## src/rtl/bus_sequencer_if.sv

```systemverilog
// bus_sequencer_if: sequencer bus bundle (start/step_mode/opcode/zero in; memory controls, datapath strobes, halt/phase/instr_cnt out)
interface bus_sequencer_if #(
  parameter int OPCODE_WIDTH = 3,
  parameter int PHASE_WIDTH = 3,
  parameter int CNT_WIDTH = 16
) ();
  logic start;
  logic step_mode;
  logic [OPCODE_WIDTH-1:0] opcode;
  logic zero;
  logic sel;
  logic rd;
  logic ld_ir;
  logic wr;
  logic data_e;
  logic inc_pc;
  logic ld_pc;
  logic ld_ac;
  logic halt;
  logic [PHASE_WIDTH-1:0] phase;
  logic [CNT_WIDTH-1:0] instr_cnt;
  modport master (
    input start, step_mode, opcode, zero,
    output sel, rd, ld_ir, wr, data_e, inc_pc, ld_pc, ld_ac, halt, phase, instr_cnt
  );
  modport slave (
    output start, step_mode, opcode, zero,
    input sel, rd, ld_ir, wr, data_e, inc_pc, ld_pc, ld_ac, halt, phase, instr_cnt
  );
endinterface

```

## src/rtl/bus_sequencer.sv

```systemverilog
// bus_sequencer: 8-phase instruction sequencer with run/stop/halt, single-step and saturating retired count (clk, rst, bus master modport)
module bus_sequencer #(
  parameter int OPCODE_WIDTH = 3,
  parameter int PHASE_WIDTH = 3,
  parameter int CNT_WIDTH = 16
) (
  input logic clk,
  input logic rst,
  bus_sequencer_if.master bus
);
  localparam logic [1:0] STOPPED = 2'd0;
  localparam logic [1:0] RUN = 2'd1;
  localparam logic [1:0] HALTED = 2'd2;
  localparam logic [OPCODE_WIDTH-1:0] HLT = OPCODE_WIDTH'(0);
  localparam logic [OPCODE_WIDTH-1:0] SKZ = OPCODE_WIDTH'(1);
  localparam logic [OPCODE_WIDTH-1:0] ADD = OPCODE_WIDTH'(2);
  localparam logic [OPCODE_WIDTH-1:0] AND = OPCODE_WIDTH'(3);
  localparam logic [OPCODE_WIDTH-1:0] XOR = OPCODE_WIDTH'(4);
  localparam logic [OPCODE_WIDTH-1:0] LDA = OPCODE_WIDTH'(5);
  localparam logic [OPCODE_WIDTH-1:0] STO = OPCODE_WIDTH'(6);
  localparam logic [OPCODE_WIDTH-1:0] JMP = OPCODE_WIDTH'(7);
  logic [1:0] state;
  logic [PHASE_WIDTH-1:0] p;
  logic [CNT_WIDTH-1:0] cnt;
  logic [CNT_WIDTH-1:0] cnt_inc;
  logic run, aluop, hlt, sto, jmp, skz;
  always_comb begin
    run = state == RUN;
    aluop = bus.opcode inside {ADD, AND, XOR, LDA};
    hlt = bus.opcode == HLT;
    sto = bus.opcode == STO;
    jmp = bus.opcode == JMP;
    skz = bus.opcode == SKZ;
    cnt_inc = &cnt ? cnt : cnt + 1'b1;
  end
  always_ff @(posedge clk or posedge rst) begin
    if (rst) begin
      state <= STOPPED;
      p <= '0;
      cnt <= '0;
    end else if (!run) begin
      if (bus.start) begin
        state <= RUN;
        p <= '0;
      end
    end else if (p == 4 && hlt) begin
      state <= HALTED;
      p <= '0;
      cnt <= cnt_inc;
    end else if (p == 7) begin
      p <= '0;
      cnt <= cnt_inc;
      state <= bus.step_mode ? STOPPED : RUN;
    end else begin
      p <= p + 1'b1;
    end
  end
  assign bus.sel = run && p < 4;
  assign bus.rd = run && (p inside {1, 2, 3} || (p >= 5 && aluop));
  assign bus.ld_ir = run && (p == 2 || p == 3);
  assign bus.wr = run && p == 7 && sto;
  assign bus.data_e = run && p >= 6 && sto;
  assign bus.inc_pc = run && (p == 4 || (p == 6 && skz && bus.zero));
  assign bus.ld_pc = run && p >= 6 && jmp;
  assign bus.ld_ac = run && p == 7 && aluop;
  assign bus.halt = state == HALTED || (run && p == 4 && hlt);
  assign bus.phase = p;
  assign bus.instr_cnt = cnt;
endmodule

```

## src/flat_wrapper.sv

```systemverilog
// flat-port wrapper written by rule: the top's interface ports become plain ports
module bus_sequencer_flat 
#(
  parameter int OPCODE_WIDTH = 3,
  parameter int PHASE_WIDTH = 3,
  parameter int CNT_WIDTH = 16
)
  (clk, rst, bus_start, bus_step_mode, bus_opcode, bus_zero, bus_sel, bus_rd, bus_ld_ir, bus_wr, bus_data_e, bus_inc_pc, bus_ld_pc, bus_ld_ac, bus_halt, bus_phase, bus_instr_cnt);
  bus_sequencer_if #(.OPCODE_WIDTH(OPCODE_WIDTH), .PHASE_WIDTH(PHASE_WIDTH), .CNT_WIDTH(CNT_WIDTH)) bus_i ();
  input logic clk;
  input logic rst;
  input wire logic [$bits(bus_i.start)-1:0] bus_start;
  input wire logic [$bits(bus_i.step_mode)-1:0] bus_step_mode;
  input wire logic [$bits(bus_i.opcode)-1:0] bus_opcode;
  input wire logic [$bits(bus_i.zero)-1:0] bus_zero;
  output wire logic [$bits(bus_i.sel)-1:0] bus_sel;
  output wire logic [$bits(bus_i.rd)-1:0] bus_rd;
  output wire logic [$bits(bus_i.ld_ir)-1:0] bus_ld_ir;
  output wire logic [$bits(bus_i.wr)-1:0] bus_wr;
  output wire logic [$bits(bus_i.data_e)-1:0] bus_data_e;
  output wire logic [$bits(bus_i.inc_pc)-1:0] bus_inc_pc;
  output wire logic [$bits(bus_i.ld_pc)-1:0] bus_ld_pc;
  output wire logic [$bits(bus_i.ld_ac)-1:0] bus_ld_ac;
  output wire logic [$bits(bus_i.halt)-1:0] bus_halt;
  output wire logic [$bits(bus_i.phase)-1:0] bus_phase;
  output wire logic [$bits(bus_i.instr_cnt)-1:0] bus_instr_cnt;
  assign bus_i.start = bus_start;
  assign bus_i.step_mode = bus_step_mode;
  assign bus_i.opcode = bus_opcode;
  assign bus_i.zero = bus_zero;
  assign bus_sel = bus_i.sel;
  assign bus_rd = bus_i.rd;
  assign bus_ld_ir = bus_i.ld_ir;
  assign bus_wr = bus_i.wr;
  assign bus_data_e = bus_i.data_e;
  assign bus_inc_pc = bus_i.inc_pc;
  assign bus_ld_pc = bus_i.ld_pc;
  assign bus_ld_ac = bus_i.ld_ac;
  assign bus_halt = bus_i.halt;
  assign bus_phase = bus_i.phase;
  assign bus_instr_cnt = bus_i.instr_cnt;
  bus_sequencer #(.OPCODE_WIDTH(OPCODE_WIDTH), .PHASE_WIDTH(PHASE_WIDTH), .CNT_WIDTH(CNT_WIDTH)) u_core (.clk(clk), .rst(rst), .bus(bus_i));
endmodule
```

## config.mk

```make
export PLATFORM = asap7
export DESIGN_NAME = bus_sequencer_flat
export DESIGN_NICKNAME = d
export VERILOG_FILES = /design/src/rtl/bus_sequencer_if.sv /design/src/rtl/bus_sequencer.sv /design/src/flat_wrapper.sv
export SDC_FILE = /design/constraint.sdc
export NUM_CORES = 1
export LEC_CHECK = 0
export BUFFER_PORTS_ARGS = -buffer_cell BUFx4_ASAP7_75t_R
export CAP_MARGIN = 20
export CORE_ASPECT_RATIO = 1.5
export CORE_MARGIN = 1
export CORE_UTILIZATION = 40
export CORNER = TC
export DETAILED_ROUTE_END_ITERATION = 6
export PLACE_DENSITY = 0.67
export SKIP_CTS_REPAIR_TIMING = 1
export SLEW_MARGIN = 25
export SYNTH_ARGS = -nofsm -noshare
export SYNTH_HDL_FRONTEND = slang
export SYNTH_SLANG_ARGS = --single-unit
```

## constraint.sdc

```tcl
# times in ps, capacitances in fF
create_clock -name clk -period 310 [get_ports clk]
set_clock_uncertainty 10 [all_clocks]
set_input_delay 31 -clock clk [delete_from_list [all_inputs] [get_ports clk]]
set_output_delay 31 -clock clk [all_outputs]
set_load 2 [all_outputs]
```

==> out/qor.yml <==
worst_setup_path:
  endpoint_kind: "output pin"
  cp_cell_sequence: "OR4x1 > OR2x2 > BUFx3 > NOR2x1 > AO21x1 > BUFx4"
  path_delay_family: "simple AND/OR/NAND/NOR gates"
  start_kind: "register"
  crit_cells: 6
  endpoint: "bus_halt"
  worst_path_max_delay_cell: "DFFASRHQNx1"
  rr_worst_depth: 6
  r2r_start: "u_core.bus.phase[1]$_DFFE_PP0P_"
  cpPeakStageDelay_ps: 69
  required_ps: 269
  cp_max_fo: 4
  setup.worst_path.start: "u_core.bus.phase[2]$_DFFE_PP0P_"
  path_buf_inv: 2
  rrSetupSlack_ps: 11
  worstSetupPathType: "register to output pin"
  arrival_ps: 261
  r2r-end: "u_core.bus.instr_cnt[5]$_DFFE_PP0P_"
synth:
  synth_cell_types: 24
  synth_area_um2: 17.6
  synth_area_per_cell_um2: 0.141
  synth_seq_cells: 21
  synth_seq_area_share: 0.452
  yosys_warnings: 1
  syn_inst: 125
global_routing:
  grt_pass1_wl_um: 603
  grt_usage: 0.0617
  grt_overflow: 0
  grt_max_degree: 22
  grt_pass1_vias: 1312
placement:
  dpl.hpwl_um: 300
  placed_area_um2: 24.2
  gp_congestion: 0.554
  dp_cells: 244
  port_buffers: 35
finish:
  final_common_cell: "BUFx4"
  mostFrequentLayoutCells: "BUFx4 (35), INVx1 (24), DFFASRHQNx1 (21), TIEHIx1 (21), BUFx3 (14)"
  design_area_um2: 25.1
  stdcell_count: 254
  drive_gt1_frac: 0.367
  diodes: 0
  syn_to_final_growth_pct: 42.3
  fillCellCount: 238
  final_net_count: 205
die:
  die_y_um: 10.1
  dieArea_um2: 75.1
  start_util: 0.421
  ioPinCount: 36
  die_w_um: 7.42
  core-area_um2: 41.9
  rows: 29
sta:
  drv_slew: 0
  period_minus_slack_ps: 302
  worstMarginPinSlew_ps: 179
  relSlewSlack: 0.442
  rsz0062_at_grt: "yes"
  finalHoldViolations: 0
  period_share: 0.975
  setup_viol: 0
  fmax_mhz: 3310
clock_tree:
  numCtsBuffers: 3
  cts_htree_levels: 1
  cts_buffer_depth: 2
  clk_pin_slew_ps: 35
  cts.sinks: 21
  clk_latency_ps: 47
  cts-root-buf: "BUFx2"
  cts_tree: "done"
job:
  maxCapViolations: 0
pwr:
  p_leak_nw: 20.0
  ir_drop_v: 0.00611
  p_per_area_nw_per_um2: 19300
drt:
  drtPass1Iterations: 4
  wl_m2_um: 120
  via_per_inst: 5.31
  wl_m3_um: 202
  wl_m4_um: 30
  final_antenna_net_count: 0
  wl_per_cell_um: 1.44
  first_iter_violations: 20
  drcViolationCount: 0
  drt-total-wl_um: 367
  dr_total_vias: 1348
worst_hold_path:
  holdPathStages: 3
  hp-class: "primary input to register"
run_status:
  status: "complete, no violations"
power by group:
group / internal [mW] / total [mW] / switching, mW
sequential: 0.123 / 0.148 / 0.0255
clock: 0.0132 / 0.0370 / 0.0238
combinational: 0.162 / 0.300 / 0.138
worst reg2reg max path, stage by stage, from the launching register on:
cell and delay, ps:
DFFASRHQNx1 76, BUFx3 28, OR3x1 36, AO221x1 43
BUFx3 31, OR4x1 45, XNOR2x1 14
area by class of cell:
| type | count | area [um^2] | area share |
|---|---|---|---|
| Timing Repair Buffer | 50 | 4.87 | 0.194 |
| Multi-Input combinational cell | 75 | 8.22 | 0.328 |
| Tap cell | 58 | 1.69 | 0.0675 |
| Sequential cell | 21 | 7.96 | 0.318 |
| Clock buffer | 4 | 0.292 | 0.0116 |
| Tie cell | 21 | 0.919 | 0.0366 |
| Inverter | 25 | 1.11 | 0.0442 |
state kept, by name, indices dropped and copies added, names as in the netlist:
register,count
u_core.state,2
u_core.bus.instr_cnt,16
u_core.bus.phase,3
cell families (layout without fill, tap and decap cells):
| logic type | after synthesis | after routing | synth area share |
|---|---|---|---|
| and+or+nand+nor | 45 | 45 | 0.243 |
| other | 1 | 21 | 0.00248 |
| DFF | 21 | 21 | 0.452 |
| buffers and inverters | 28 | 79 | 0.0786 |
| xor gates and xnor gates | 13 | 13 | 0.125 |
| AOI/OAI and AO/OA | 17 | 17 | 0.0985 |
how the worst min path moves through the flow:
stage	start	end	slack (ps)
global route	bus_start	u_core.state[0]$_DFFE_PP0P_	14
CTS	bus_start	u_core.state[0]$_DFFE_PP0P_	-2
finish	bus_start	u_core.state[0]$_DFFE_PP0P_	16
detailed placement	u_core.bus.instr_cnt[15]$_DFFE_PP0P_	u_core.bus.instr_cnt[15]$_DFFE_PP0P_	51
global placement	u_core.bus.instr_cnt[15]$_DFFE_PP0P_	u_core.bus.instr_cnt[15]$_DFFE_PP0P_	50
floorplan	bus_start	u_core.state[0]$_DFFE_PP0P_	31
per-stage QoR:
step                      hold WS, ps  worst slack, ps  power, mW  TNS (ps)  utilization
after floorplan                  31.5             5.03      0.335         0            -
after global placement           49.6             16.8      0.435         0        0.579
after detailed placement         51.3             13.1      0.438         0        0.579
after CTS                       -1.96            -13.8      0.473     -13.8        0.586
after global routing             14.1           -0.234      0.504    -0.234        0.599
final                            15.8             7.87      0.485         0        0.599
routing by layer:
layer,GRT usage,up-vias,part of all wire
M7,0,-,0
M6,0,0,0
M5,0.0250,0,0.038
M4,0.0236,16,0.082
M3,0.140,79,0.55
M2,0.110,732,0.33
M1,-,521,-
cells in the mapped netlist:
| cell type | instances | area share |
|---|---|---|
| AND2x2 | 6 | 0.030 |
| XNOR2x2 | 4 | 0.036 |
| OR2x2 | 2 | 0.0099 |
| OAI21x1 | 4 | 0.026 |
| NOR2x1 | 5 | 0.025 |
| BUFx2 | 2 | 0.0083 |
| AND3x1 | 3 | 0.015 |
| DFFASRHQNx1 | 21 | 0.45 |
| AO21x1 | 8 | 0.040 |
| NOR3x1 | 1 | 0.0091 |
| OA21x2 | 3 | 0.017 |
| XOR2x2 | 1 | 0.0091 |
| TIEHIx1 | 1 | 0.0025 |
| AND5x1 | 1 | 0.0066 |
| AND4x1 | 3 | 0.017 |
| INVx1 | 25 | 0.062 |
| XNOR2x1 | 8 | 0.079 |
| NAND2x1 | 3 | 0.015 |
| BUFx6f | 1 | 0.0083 |
| AO221x1 | 1 | 0.0083 |
| OR4x1 | 8 | 0.046 |
| OR5x1 | 3 | 0.020 |
| OA211x2 | 1 | 0.0066 |
| OR3x1 | 10 | 0.050 |
(Power assumes the default switching activity.)
